**src/rtl/io_irq_pkg.sv**
```systemverilog
// Shared definitions for io_irq_unit: register map, CTRL/STATUS bit positions,
// and the preemption timer state encoding.
package io_irq_pkg;

   localparam int ADDR_IN      = 'h10;
   localparam int ADDR_QUANTUM = 'h11;
   localparam int ADDR_CTRL    = 'h12;
   localparam int ADDR_EPC     = 'h13;
   localparam int ADDR_STATUS  = 'h14;

   localparam int CTRL_TIMER_EN = 0;
   localparam int CTRL_IRQ_EN   = 1;
   localparam int CTRL_W        = 2;

   localparam int ST_PENDING = 0;
   localparam int ST_BTN_EVT = 1;
   localparam int ST_OVERRUN = 2;
   localparam int STATUS_W   = 3;

   typedef enum logic [1:0] {
      T_IDLE = 2'd0,
      T_RUN  = 2'd1,
      T_PEND = 2'd2
   } timer_state_e;

endpackage

```
**src/rtl/io_irq_unit_sync_edge.sv**
```systemverilog
// Two-flop synchroniser for an asynchronous level, plus an edge flop that
// yields a registered one-cycle pulse on each rising edge of the synced level.
module sync_edge (
   input  logic i_clock,
   input  logic i_reset,
   input  logic i_async,
   output logic o_rise,
   output logic o_pulse
);

   logic r_meta;
   logic r_sync;
   logic r_prev;
   logic r_pulse;

   always_ff @(posedge i_clock or posedge i_reset) begin
      if (i_reset) begin
         r_meta  <= 1'b0;
         r_sync  <= 1'b0;
         r_prev  <= 1'b0;
         r_pulse <= 1'b0;
      end else begin
         r_meta  <= i_async;
         r_sync  <= r_meta;
         r_prev  <= r_sync;
         r_pulse <= r_sync & ~r_prev;
      end
   end

   // Combinational rise lets status logic latch the event on the same edge as the pulse.
   assign o_rise  = r_sync & ~r_prev;
   assign o_pulse = r_pulse;

endmodule

```
**src/rtl/io_irq_unit.sv**
```systemverilog
// Memory-mapped IO block: N_OUT output registers, synchronised switch input,
// button edge detector and a preemption timer that raises irq and saves EPC on ack.
module io_irq_unit
   import io_irq_pkg::*;
#(
   parameter int DATA_W = 32,
   parameter int N_OUT  = 3,
   parameter int IN_W   = 18,
   parameter int ADDR_W = 5
) (
   input  logic                    i_clock,
   input  logic                    i_reset,
   input  logic [ADDR_W-1:0]       i_addr,
   input  logic                    i_wr_en,
   input  logic [DATA_W-1:0]       i_wr_data,
   output logic [DATA_W-1:0]       o_rd_data,
   input  logic [IN_W-1:0]         i_in_raw,
   input  logic                    i_btn_n,
   output logic                    o_btn_pulse,
   input  logic [DATA_W-1:0]       i_pc_in,
   output logic                    o_irq,
   input  logic                    i_irq_ack,
   output logic [DATA_W-1:0]       o_epc,
   output logic [N_OUT*DATA_W-1:0] o_out_bus
);

   logic [N_OUT-1:0][DATA_W-1:0] r_out;
   logic [DATA_W-1:0]            r_quantum;
   logic [DATA_W-1:0]            r_cnt;
   logic [DATA_W-1:0]            r_epc;
   logic [CTRL_W-1:0]            r_ctrl;
   logic [STATUS_W-1:0]          r_status;
   logic [IN_W-1:0]              r_in_meta;
   logic [IN_W-1:0]              r_in_sync;
   logic                         r_irq;
   timer_state_e                 r_state;
   timer_state_e                 w_state_nxt;

   logic              w_wr_q;
   logic              w_wr_ctrl;
   logic              w_wr_stat;
   logic              w_run_ok;
   logic              w_active;
   logic              w_tc;
   logic              w_btn_rise;
   logic              w_btn_pulse;
   logic [DATA_W-1:0] w_rd_data;

   sync_edge u_btn (
      .i_clock (i_clock),
      .i_reset (i_reset),
      .i_async (~i_btn_n),
      .o_rise  (w_btn_rise),
      .o_pulse (w_btn_pulse)
   );

   assign w_wr_q    = i_wr_en && (i_addr == ADDR_W'(ADDR_QUANTUM));
   assign w_wr_ctrl = i_wr_en && (i_addr == ADDR_W'(ADDR_CTRL));
   assign w_wr_stat = i_wr_en && (i_addr == ADDR_W'(ADDR_STATUS));

   // Counting only happens in a non-idle state while the timer is still enabled with a
   // non-zero quantum; the state register catches up one edge after those conditions drop.
   assign w_run_ok = r_ctrl[CTRL_TIMER_EN] && (r_quantum != '0);
   assign w_active = (r_state != T_IDLE) && w_run_ok;
   assign w_tc     = w_active && (r_cnt == DATA_W'(1));

   always_ff @(posedge i_clock or posedge i_reset) begin
      if (i_reset) r_state <= T_IDLE;
      else         r_state <= w_state_nxt;
   end

   always_comb begin
      w_state_nxt = r_state;
      if (!w_run_ok) begin
         w_state_nxt = T_IDLE;
      end else begin
         case (r_state)
            T_IDLE:  w_state_nxt = T_RUN;
            T_RUN:   if (w_tc) w_state_nxt = T_PEND;
            T_PEND:  if (i_irq_ack && !w_tc) w_state_nxt = T_RUN;
            default: w_state_nxt = T_IDLE;
         endcase
      end
   end

   always_ff @(posedge i_clock or posedge i_reset) begin
      if (i_reset) begin
         r_out     <= '0;
         r_quantum <= '0;
         r_cnt     <= '0;
         r_ctrl    <= '0;
         r_status  <= '0;
         r_epc     <= '0;
         r_irq     <= 1'b0;
         r_in_meta <= '0;
         r_in_sync <= '0;
      end else begin
         for (int k = 0; k < N_OUT; k++)
            if (i_wr_en && (i_addr == ADDR_W'(k))) r_out[k] <= i_wr_data;

         if (w_wr_q)    r_quantum <= i_wr_data;
         if (w_wr_ctrl) r_ctrl    <= i_wr_data[CTRL_W-1:0];

         if (w_wr_q)
            r_cnt <= i_wr_data;
         else if (w_wr_ctrl || !w_active || w_tc)
            r_cnt <= r_quantum;
         else
            r_cnt <= r_cnt - DATA_W'(1);

         // Hardware sets take priority over ack / write-1-to-clear in the same cycle.
         r_status[ST_PENDING] <= w_tc | (r_status[ST_PENDING] & ~i_irq_ack);
         r_status[ST_OVERRUN] <= (w_tc & r_status[ST_PENDING]) |
                                 (r_status[ST_OVERRUN] & ~(w_wr_stat & i_wr_data[ST_OVERRUN]));
         r_status[ST_BTN_EVT] <= w_btn_rise |
                                 (r_status[ST_BTN_EVT] & ~(w_wr_stat & i_wr_data[ST_BTN_EVT]));

         r_irq <= r_status[ST_PENDING] & r_ctrl[CTRL_IRQ_EN];
         if (i_irq_ack) r_epc <= i_pc_in;

         r_in_meta <= i_in_raw;
         r_in_sync <= r_in_meta;
      end
   end

   always_comb begin
      w_rd_data = '0;
      for (int k = 0; k < N_OUT; k++)
         if (i_addr == ADDR_W'(k)) w_rd_data = r_out[k];
      if (i_addr == ADDR_W'(ADDR_IN))      w_rd_data = DATA_W'(r_in_sync);
      if (i_addr == ADDR_W'(ADDR_QUANTUM)) w_rd_data = r_quantum;
      if (i_addr == ADDR_W'(ADDR_CTRL))    w_rd_data = DATA_W'(r_ctrl);
      if (i_addr == ADDR_W'(ADDR_EPC))     w_rd_data = r_epc;
      if (i_addr == ADDR_W'(ADDR_STATUS))  w_rd_data = DATA_W'(r_status);
   end

   assign o_rd_data   = w_rd_data;
   assign o_btn_pulse = w_btn_pulse;
   assign o_irq       = r_irq;
   assign o_epc       = r_epc;
   assign o_out_bus   = r_out;

endmodule

```
**config.mk**
```make
export PLATFORM = ihp-sg13g2
export DESIGN_NAME = io_irq_unit
export DESIGN_NICKNAME = d
export VERILOG_FILES = /design/src/rtl/io_irq_pkg.sv /design/src/rtl/io_irq_unit_sync_edge.sv /design/src/rtl/io_irq_unit.sv
export SDC_FILE = /design/constraint.sdc
export NUM_CORES = 1
export LEC_CHECK = 0
export ABC_AREA = 1
export ABC_CLOCK_PERIOD_IN_PS = 10680
export BUFFER_PORTS_ARGS = -buffer_cell sg13g2_buf_2
export CELL_PAD_IN_SITES_DETAIL_PLACEMENT = 1
export CELL_PAD_IN_SITES_GLOBAL_PLACEMENT = 2
export CORE_UTILIZATION = 28
export CTS_CLUSTER_DIAMETER = 80
export DETAILED_ROUTE_END_ITERATION = 10
export PLACE_DENSITY = 0.63
export SLEW_MARGIN = 20
export SYNTH_ARGS = -nofsm -noshare
export SYNTH_HDL_FRONTEND = slang
export SYNTH_HIERARCHICAL = 1
export SYNTH_SLANG_ARGS = --single-unit
```
**constraint.sdc**
```tcl
create_clock -name i_clock -period 10.68 [get_ports i_clock]
set_input_delay 2.136 -clock i_clock [delete_from_list [all_inputs] [get_ports i_clock]]
set_output_delay 2.136 -clock i_clock [all_outputs]
set_load 0.02 [all_outputs]
```
==> flow_summary.yaml, run 1 <==
cells_and_area:
  stdcell_area_mm2: 0.02366
  diodes: 0
  nFillCells: 4843
  area_growth_syn_to_layout_pct: 21.46
  drive_above_1_share_pct: 22.91
  nNetsFinal: 1561
global_route:
  gr-total-overflow: 0
  grt_pass1_vias: 9939
  grt_max_degree: 9
  grt_usage_pct: 8.198
  grt_first_pass_wirelength_um: 81700
  antenna_found_initial: 0
cts:
  cts.clk_slew.worst_paths_ns: 0.03
  ctsHoldBuffers: 0
  cts_tree: "done"
  htree_levels: 3
  post-cts-setup-buffers: 0
  clock_latency_ns: 0.30
  cts_resized: 0
  cts_buffer_depth: 3
  cts-root-buf: "buf_8"
  clock-sinks: 240
  cts_buffers: 40
synthesis:
  ys.flop_type: "dfrbpq_1"
  synth_warnings: 4
  synth_most_common_cell: "nand2_1"
  netlist_area_mm2: 0.01948
  synth_top_cell_by_area: "dfrbpq_1"
  synth_top_area_share_pct: 60.37
  avgSynthCellArea_um2: 17.31
  synth_cell_types: 30
  synth_area_leaders: "dfrbpq_1, nand2_1, o21ai_1, a22oi_1, mux2_1"
  ys_top_cells_by_count: "nand2_1, dfrbpq_1, o21ai_1"
  synth_nets: 1217
  synth-seq-area-share_pct: 60.37
  ys_seq_elements: 240
  syn_inst: 1125
critical_path:
  setup.worst_path.end: "o_rd_data[30]"
  crit_start: "i_addr[0]"
  start_kind: "input port"
  cp_data_required_time_ns: 8.54
  crit_family: "buffers and inverters"
  worstPathCellList: "buf_2, inv_1, nor3_2, nand2_1, nor2_2, buf_1, buf_1, buf_1, nand2_1, nand3_1, buf_2"
  reg2reg_from: "r_quantum[31]"
  ff2ff_path_depth: 13
  cp_num_buf_inv: 6
  critical_path_class: "input port to output pin"
  critPathMaxFanout: 8
  regToRegSetupSlack_ns: 8.94
  end_kind: "output pin"
  critPathArrivalTime_ns: 3.64
  crit_path_top_delay_cell: "buf_1"
  path_common_cell: "buf_1"
  r2r_end: "r_cnt[8]"
  cp_slowest_stage_delay_ns: 0.23
  crit_cells: 11
floorplan:
  core-area_mm2: 0.06861
  start_util_pct: 28.39
  num_rows: 69
  die_w_um: 298.7
  io_pins: 254
  nWellTaps: 0
  die_h_um: 298.7
  dieArea_mm2: 0.08925
placement:
  port_buffers: 253
  dp_hpwl_um: 46080
  place.gp.congestion: 0.5305
  placed_area_mm2: 0.02197
routing:
  routed_wl_um: 56970
  drc: 0
  first_pass_iters: 4
  antenna_left: 0
  first_iter_violations: 491
  wl_per_cell_um: 38.73
  detail_route.vias_per_cell: 6.123
  via_count: 9007
pwr:
  intPower_mw: 2.084
  combPwrFrac_pct: 14.4
  switchingPower_mw: 0.6134
  p_seq_share_pct: 56.7
  power_density_mw_per_mm2: 114.1
  ir_worst_vdd_mv: 2.099
  power_leakage_nw: 2828
  clock_power_share_pct: 28.9
  sw_frac_of_total_pct: 22.72
  power_mw: 2.700
sta:
  fmax_mhz: 173.0
  min_period_over_period_pct: 54.12
  fanout_violations: 0
  period_needed_ns: 5.780
  drv_slew: 0
  hold_ws_ns: 0.1884
  tns_ns: 0
  hold_viol_final: 0
  worst_pin_slew_ns: 0.4130
  slew_headroom_pct: 83.53
  setup_viol_count_final: 0
  clock_skew_ns: 0.006773
  grt_setup_unrepaired: "false"
min_path:
  hold_class: "register to register"
run:
  max_cap_violations: 0
run_status:
  status: "finished clean"
## power by group through the flow
stage | clock network, mW | registers, mW | logic [mW]
floorplan | 0 | 1.56 | 0.216
global placement | 0 | 1.54 | 0.386
detailed placement | 0 | 1.54 | 0.392
CTS | 0.786 | 1.53 | 0.394
global route | 0.822 | 1.55 | 0.433
finish | 0.781 | 1.53 | 0.388
## layout by cell type (no fill, tap or decap)
master,count
mux2_1,32
nor3_1,6
o21ai_1,119
a21oi_1,20
nand4_1,8
buf_8,9
inv_1,79
dfrbpq_1,240
xor2_1,1
nand2_2,19
nand3b_1,3
nand2_1,317
nor4_2,1
xnor2_1,4
nor2_1,47
nor2b_2,3
nor2_2,11
buf_1,109
nand3_1,55
inv_2,4
nand2b_1,14
buf_16,32
a22oi_1,76
a221oi_1,1
buf_2,253
inv_4,2
and3_1,1
nor3_2,3
nor2b_1,2
## final cells by class
type / count / area, um^2 / area share, %
Timing Repair Buffer: 362 / 3086 / 13.05
Inverter: 82 / 455.4 / 1.925
Clock inverter: 3 / 25.40 / 0.1074
Clock buffer: 41 / 1664 / 7.033
Multi-Input combinational cell: 743 / 6670 / 28.19
Sequential cell: 240 / 11760 / 49.70
## worst min-delay path by stage
stage                             start       endpoint  slack [ns]  cells past startpoint
after floorplan            r_in_meta[0]   r_in_sync[0]        0.18                      0
after global placement    r_in_meta[16]  r_in_sync[16]        0.18                      0
after detailed placement   u_btn/r_meta   u_btn/r_sync        0.18                      0
after CTS                 r_in_meta[16]  r_in_sync[16]        0.19                      0
after global routing       r_in_meta[7]   r_in_sync[7]        0.19                      0
final                     r_in_meta[16]  r_in_sync[16]        0.19                      0
## sequential cells by signal, summed over array words and instances (netlist names), 2 cells and up
register   flops
r_in_sync     18
r_cnt         32
r_in_meta     18
o_epc         32
o_out_bus     96
r_quantum     32
r_ctrl         2
r_status       3
r_state        2
## metrics by stage
stage / std cells / worst slack (ns) / utilization (%)
final: 1471 / 4.900 / 34.48
after global routing: 1471 / 4.714 / 34.48
after CTS: 1471 / 4.862 / 34.48
after detailed placement: 1427 / 4.864 / 32.02
after global placement: 1427 / 4.927 / 32.02
after floorplan: 1125 / 4.345 / -
## per-layer routing
layer	routed length [um]	global-route usage [%]
Metal2	30130	19.80
Metal3	26330	13.57
Metal5	0	0
Metal4	515	0
## cells by family after synthesis
kind of cell           after synthesis  share of synthesized area [%]
multiplexers                        32                          2.981
flip-flops                         240                          60.37
AND/OR/NAND/NOR                    490                          20.10
XOR/XNOR                             5                         0.3727
buffers and inverters              142                          5.394
AO/OA/AOI/OAI                      216                          10.78
(Power assumes the default switching activity.)
==> run 2, diff against run 1 <==
--- a/config.mk
+++ b/config.mk
@@ -5,15 +5,15 @@
 export SDC_FILE = /design/constraint.sdc
 export NUM_CORES = 1
 export LEC_CHECK = 0
-export ABC_AREA = 1
-export ABC_CLOCK_PERIOD_IN_PS = 10680
+export ABC_AREA = 0
+export ABC_CLOCK_PERIOD_IN_PS = 5080
 export BUFFER_PORTS_ARGS = -buffer_cell sg13g2_buf_2
 export CELL_PAD_IN_SITES_DETAIL_PLACEMENT = 1
 export CELL_PAD_IN_SITES_GLOBAL_PLACEMENT = 2
 export CORE_UTILIZATION = 28
 export CTS_CLUSTER_DIAMETER = 80
 export DETAILED_ROUTE_END_ITERATION = 10
-export PLACE_DENSITY = 0.63
+export PLACE_DENSITY = 0.62
 export SLEW_MARGIN = 20
 export SYNTH_ARGS = -nofsm -noshare
 export SYNTH_HDL_FRONTEND = slang
==> constraint.sdc (replaced) <==
create_clock -name i_clock -period 5.08 [get_ports i_clock]
set_input_delay 1.016 -clock i_clock [delete_from_list [all_inputs] [get_ports i_clock]]
set_output_delay 1.016 -clock i_clock [all_outputs]
set_load 0.02 [all_outputs]
==> run 2 against run 1 <==
  * Global-route usage decreased by 0.93 points
  * Worst setup slack got worse by 3.5 ns
  * Die area is 0.88% lower
  * Critical path depth fell by 2
  * Cell count shrank 17%
  * Sequential share of layout area increased by 0.39 points
  * Sequential cell count did not move
  * Clock skew is 0.0087 ns higher
==> flow_summary.yaml, run 2 <==
global_route:
  grt_max_degree: 9
  grt_use_metal4_pct: 0.05786
  metal2_usage_pct: 16.47
  grt_pass1_vias: 8974
  grt-busiest-layer: "Metal2"
  gr-total-overflow: 0
  antenna_found_initial: 0
  grt_first_pass_wirelength_um: 72950
  grtUsagemetal3_pct: 12.84
  grt_usage_pct: 7.267
synthesis:
  avgSynthCellArea_um2: 21.81
  synth_top_cell_by_area: "dfrbpq_1"
  ys_seq_elements: 240
  synth_warnings: 4
  synth_top_area_share_pct: 60.98
  synth_nets: 976
  syn_inst: 884
  ys.flop_type: "dfrbpq_1"
  netlist_area_mm2: 0.01928
  synth_most_common_cell: "dfrbpq_1"
  synth_cell_types: 32
  ys_top_cells_by_count: "dfrbpq_1, mux2_1, a22oi_1"
  synth_area_leaders: "dfrbpq_1, mux2_1, a22oi_1, nand3_1, o21ai_1"
  synth-seq-area-share_pct: 60.98
pwr:
  ir_worst_vdd_mv: 3.397
  p_seq_share_pct: 57.3
  combPwrFrac_pct: 11.8
  intPower_mw: 4.332
  sw_frac_of_total_pct: 20.62
  power_leakage_nw: 2873
  power_mw: 5.461
  clock_power_share_pct: 30.9
  switchingPower_mw: 1.126
  power_density_mw_per_mm2: 232.6
placement:
  port_buffers: 253
  dp_hpwl_um: 39620
  place.gp.congestion: 0.5790
critical_path:
  r2r_end: "r_cnt[31]"
  critPathArrivalTime_ns: 2.63
  critical_path_class: "input port to output pin"
  crit_family: "simple AND/OR/NAND/NOR gates"
  cp_data_required_time_ns: 4.06
  path_common_cell: "buf_2"
  critPathMaxFanout: 8
  regToRegSetupSlack_ns: 3.17
  reg2reg_from: "r_cnt[4]"
  worstPathCellList: "buf_2, nor2_1, nand2b_1, nor3_1, buf_1, buf_2, nand2_1, nand3_1, buf_2"
  end_kind: "output pin"
  ff2ff_path_depth: 8
  cp_slowest_stage_delay_ns: 0.58
  start_kind: "input port"
  crit_path_top_delay_cell: "nor3_1"
  cp_num_buf_inv: 4
sta:
  grt_setup_unrepaired: "false"
  fanout_violations: 0
  fmax_mhz: 274.0
  worst_pin_slew_ns: 0.7161
  min_period_over_period_pct: 71.84
  hold_viol_final: 0
  clock_skew_ns: 0.01546
  period_needed_ns: 3.650
  slew_headroom_pct: 71.44
  setup_viol_count_final: 0
  tns_ns: 0
  drv_slew: 0
floorplan:
  nWellTaps: 0
  num_rows: 69
  core-area_mm2: 0.06836
  dieArea_mm2: 0.08846
  die_w_um: 297.4
  start_util_pct: 28.21
  die_h_um: 297.4
  io_pins: 254
min_path:
  whs_endpoint: "r_in_sync[1]"
  hp-start: "r_in_meta[1]"
  hold_class: "register to register"
  holdPathStages: 0
cts:
  cts-root-buf: "buf_8"
  cts_resized: 0
  htree_levels: 3
  cts_buffer_depth: 3
  clock_latency_ns: 0.31
  clock-sinks: 240
  cts_buffers: 41
  cts.clk_slew.worst_paths_ns: 0.03
  post-cts-setup-buffers: 0
  cts_tree: "done"
  ctsHoldBuffers: 0
routing:
  detail_route.vias_per_cell: 6.471
  first_iter_violations: 364
  routed_wl_um: 49960
  via_count: 7940
  wl_per_cell_um: 40.71
  antenna_left: 0
  drc: 0
  first_pass_iters: 4
run:
  max_cap_violations: 0
cells_and_area:
  diodes: 0
  area_growth_syn_to_layout_pct: 21.74
  largest_reg_flops: 96
  final_cell_mix: "buf_2, dfrbpq_1, mux2_1"
  nNetsFinal: 1314
  layout_commonest_cell: "buf_2"
  drive_above_1_share_pct: 25.59
run_status:
  status: "finished clean"
==> run 2: changes by cell type after synthesis, moves of 15 or more <==
| cell | previous run | this run |
|---|---|---|
| nand2_2 | 19 | 2 |
| inv_1 | 79 | 32 |
| nor4_1 | 0 | 17 |
| nor2_1 | 47 | 14 |
| a21oi_1 | 20 | 5 |
| nor3_1 | 6 | 27 |
| nand2_1 | 317 | 56 |
| mux2_1 | 32 | 156 |
| o21ai_1 | 119 | 48 |
==> run 2: layer usage <==
layer,vias up,wire (um),share of wire [%]
Metal5,-,0,0
Metal4,0,670,1.3
Metal2,3793,24860,50
Metal3,74,24430,49
Metal1,4073,-,-
==> run 2: power groups by stage <==
stage | combinational [mW] | clock (mW) | sequential (mW)
after floorplan | 0.316 | 0 | 3.18
after global placement | 0.647 | 0 | 3.15
after detailed placement | 0.652 | 0 | 3.15
after CTS | 0.656 | 1.70 | 3.13
after global routing | 0.702 | 1.77 | 3.17
final | 0.647 | 1.69 | 3.13
==> run 2: cell families after synthesis <==
family	after synthesis	synth area share, %
simple gates	232	11.18
mux	156	14.68
buf+inv	96	4.225
compound gates	141	7.503
xor+xnor	19	1.430
flops	240	60.98
==> run 2: worst register-to-register path, stage by stage (launching register included) <==
cell      delay, ns
dfrbpq_1       0.21
nor4_2         0.32
nand2_2        0.10
or4_1          0.30
and2_1         0.18
buf_1          0.21
buf_1          0.22
mux2_1         0.17
o21ai_1        0.08
==> run 2: cell type report <==
| cell class | count | area (um^2) |
|---|---|---|
| timing repair buffer | 359 | 3068 |
| clock buffer | 44 | 1735 |
| sequential | 240 | 11760 |
| multi-input combinational | 548 | 6711 |
| fill | 4626 | 44880 |
| inverter | 32 | 176.0 |
| clock inverter | 4 | 27.22 |
==> run 2: worst max path at each step <==
stage               from       endpoint  cells after the start
5_1_grt        i_addr[3]  o_rd_data[26]                      9
4_1_cts        i_addr[3]  o_rd_data[27]                      9
6_report       i_addr[3]  o_rd_data[27]                      9
3_3_place_gp   i_addr[3]  o_rd_data[21]                      9
2_1_floorplan    i_reset       o_epc[0]                      1
3_5_place_dp   i_addr[3]  o_rd_data[27]                      9
==> run 2: per-stage QoR <==
stage	area, um^2	utilization, %	cells	worst slack, ns	hold WS, ns
6_report	23470	34.34	1227	1.430	0.1783
2_1_floorplan	19290	-	884	1.834	0.1836
3_3_place_gp	21710	31.76	1179	1.434	0.1844
5_1_grt	23470	34.34	1227	1.189	0.1855
3_5_place_dp	21710	31.76	1179	1.373	0.1848
4_1_cts	23470	34.34	1227	1.374	0.1856
==> run 3, diff against run 2 <==
--- a/config.mk
+++ b/config.mk
@@ -6,14 +6,14 @@
 export NUM_CORES = 1
 export LEC_CHECK = 0
 export ABC_AREA = 0
-export ABC_CLOCK_PERIOD_IN_PS = 5080
+export ABC_CLOCK_PERIOD_IN_PS = 3700
 export BUFFER_PORTS_ARGS = -buffer_cell sg13g2_buf_2
 export CELL_PAD_IN_SITES_DETAIL_PLACEMENT = 1
 export CELL_PAD_IN_SITES_GLOBAL_PLACEMENT = 2
 export CORE_UTILIZATION = 28
 export CTS_CLUSTER_DIAMETER = 80
 export DETAILED_ROUTE_END_ITERATION = 10
-export PLACE_DENSITY = 0.62
+export PLACE_DENSITY = 0.6
 export SLEW_MARGIN = 20
 export SYNTH_ARGS = -nofsm -noshare
 export SYNTH_HDL_FRONTEND = slang
==> constraint.sdc (replaced) <==
create_clock -name i_clock -period 3.7 [get_ports i_clock]
set_input_delay 0.74 -clock i_clock [delete_from_list [all_inputs] [get_ports i_clock]]
set_output_delay 0.74 -clock i_clock [all_outputs]
set_load 0.02 [all_outputs]
==> run 3 against run 2 <==
  * Combinational power increased by 36%
  * Final area increased by 0.36%
  * Critical path depth decreased by 1
  * Largest cell class unchanged
  * Non-clock buffer count increased by 8
  * Count of clock-buffer cells in the layout decreased by 2
==> flow_summary.yaml, run 3 (synthesized netlist as in run 2, its figures left out) <==
critical_path:
  crit_family: "simple AND/OR/NAND/NOR gates"
  critPathArrivalTime_ns: 2.15
  critPathMaxFanout: 8
  reg2reg_from: "r_quantum[3]"
  cp_data_required_time_ns: 2.96
  start_kind: "input port"
  ff2ff_path_depth: 8
  critical_path_class: "input port to output pin"
  cp_slowest_stage_delay_ns: 0.42
  worstPathCellList: "buf_2, nor2_1, nand2b_1, nor2_1, buf_1, a22oi_1, nand3_1, buf_2"
  cp_num_buf_inv: 3
  regToRegSetupSlack_ns: 1.73
  r2r_end: "r_cnt[7]"
  end_kind: "output pin"
  crit_path_top_delay_cell: "nor2_1"
global_route:
  antenna_found_initial: 0
  grt_max_degree: 9
  gr-total-overflow: 0
  grt_pass1_vias: 9069
  grt_usage_pct: 7.537
  grt_first_pass_wirelength_um: 74810
cts:
  cts.clk_slew.worst_paths_ns: 0.02
  clock-sinks: 240
  ctsHoldBuffers: 0
  htree_levels: 3
  clock_latency_ns: 0.30
  cts_buffers: 41
  cts-root-buf: "buf_8"
  cts_resized: 0
  post-cts-setup-buffers: 0
  cts_tree: "done"
  cts_buffer_depth: 3
sta:
  fanout_violations: 0
  hold_viol_final: 0
  min_period_over_period_pct: 77.99
  clock_skew_ns: 0.01356
  grt_setup_unrepaired: "false"
  fmax_mhz: 346.5
  setup_viol_count_final: 0
  drv_slew: 0
  worst_pin_slew_ns: 0.5957
  tns_ns: 0
  period_needed_ns: 2.886
  fin_ws_ns: 0.8143
  slew_headroom_pct: 76.24
placement:
  placed_area_mm2: 0.02181
  port_buffers: 253
  dp.cells: 1187
  dp_hpwl_um: 40960
  place.gp.congestion: 0.5664
  place_ws_ns: 0.7580
floorplan:
  die_w_um: 297.4
  start_util_pct: 28.21
  io_pins: 254
  nWellTaps: 0
  num_rows: 69
  die_h_um: 297.4
  core-area_mm2: 0.06836
  dieArea_mm2: 0.08846
routing:
  metal2Wirelength_um: 25330
  drc: 0
  first_iter_violations: 391
  wl_per_cell_um: 41.50
  detail_route.vias_per_cell: 6.419
  route.metal3.wl_um: 25490
  antenna_left: 0
  via_count: 7953
  wl_metal4_um: 595
  first_pass_iters: 4
  routed_wl_um: 51420
pwr:
  power_density_mw_per_mm2: 316.6
  power_leakage_nw: 2865
  ir_worst_vdd_mv: 5.249
cells_and_area:
  nNetsFinal: 1322
  regArea_mm2: 0.01176
  post-route-util_pct: 34.46
  area_growth_syn_to_layout_pct: 22.17
  largest_reg_flops: 96
  diodes: 0
  nFillCells: 4622
  instances_no_fill: 1239
  layout_commonest_cell: "buf_2"
  drive_above_1_share_pct: 25.67
  multi_input_area_mm2: 0.006711
  stdcell_area_mm2: 0.02356
  final_cell_mix: "buf_2, dfrbpq_1, mux2_1"
min_path:
  hold_class: "register to register"
  hp-start: "r_in_meta[4]"
  holdPathStages: 0
  whs_endpoint: "r_in_sync[4]"
run_status:
  status: "finished clean"
run:
  max_cap_violations: 0
run 3: where the power goes:
group	switching, mW	internal, mW
Clock	0.803	1.46
Sequential	0.276	4.03
Combinational	0.463	0.420
run 3: area by class of cell:
| class | instances | area share, % |
|---|---|---|
| Clock buffer | 42 | 7.163 |
| Clock inverter | 10 | 0.2542 |
| Inverter | 32 | 0.7471 |
| Multi-Input combinational cell | 548 | 28.49 |
| Sequential cell | 240 | 49.91 |
| Timing Repair Buffer | 367 | 13.44 |
run 3: worst reg2reg max path: stages (launching register included):
cell and delay [ns]:
dfrbpq_1 0.24, nor4_1 0.35, and4_1 0.29, a221oi_1 0.12, and2_1 0.15, buf_1 0.20
buf_1 0.23, mux2_1 0.18, o21ai_1 0.08
run 3: worst max path at each step:
| stage | start | to | slack (ns) | cells after the start |
|---|---|---|---|---|
| floorplan | i_reset | o_epc[0] | 0.73 | 1 |
| global placement | i_addr[3] | o_rd_data[21] | 0.81 | 9 |
| detailed placement | i_addr[3] | o_rd_data[9] | 0.76 | 8 |
| CTS | i_addr[3] | o_rd_data[9] | 0.77 | 8 |
| global route | i_addr[3] | o_rd_data[27] | 0.66 | 9 |
| finish | i_addr[3] | o_rd_data[9] | 0.81 | 8 |
run 3: through the flow:
step	hold WS, ns	total power [mW]
floorplan	0.1836	4.802
global placement	0.1839	5.227
finish	0.1895	7.459
global route	0.1925	7.725
CTS	0.1912	7.507
detailed placement	0.1848	5.232
run 3: per-layer routing:
layer	track usage [%]	share of wire, %	vias up
Metal1	-	-	4102
Metal2	16.99	49	3776
Metal3	13.38	50	75
Metal4	0.07232	1.2	0
Metal5	0	0	-
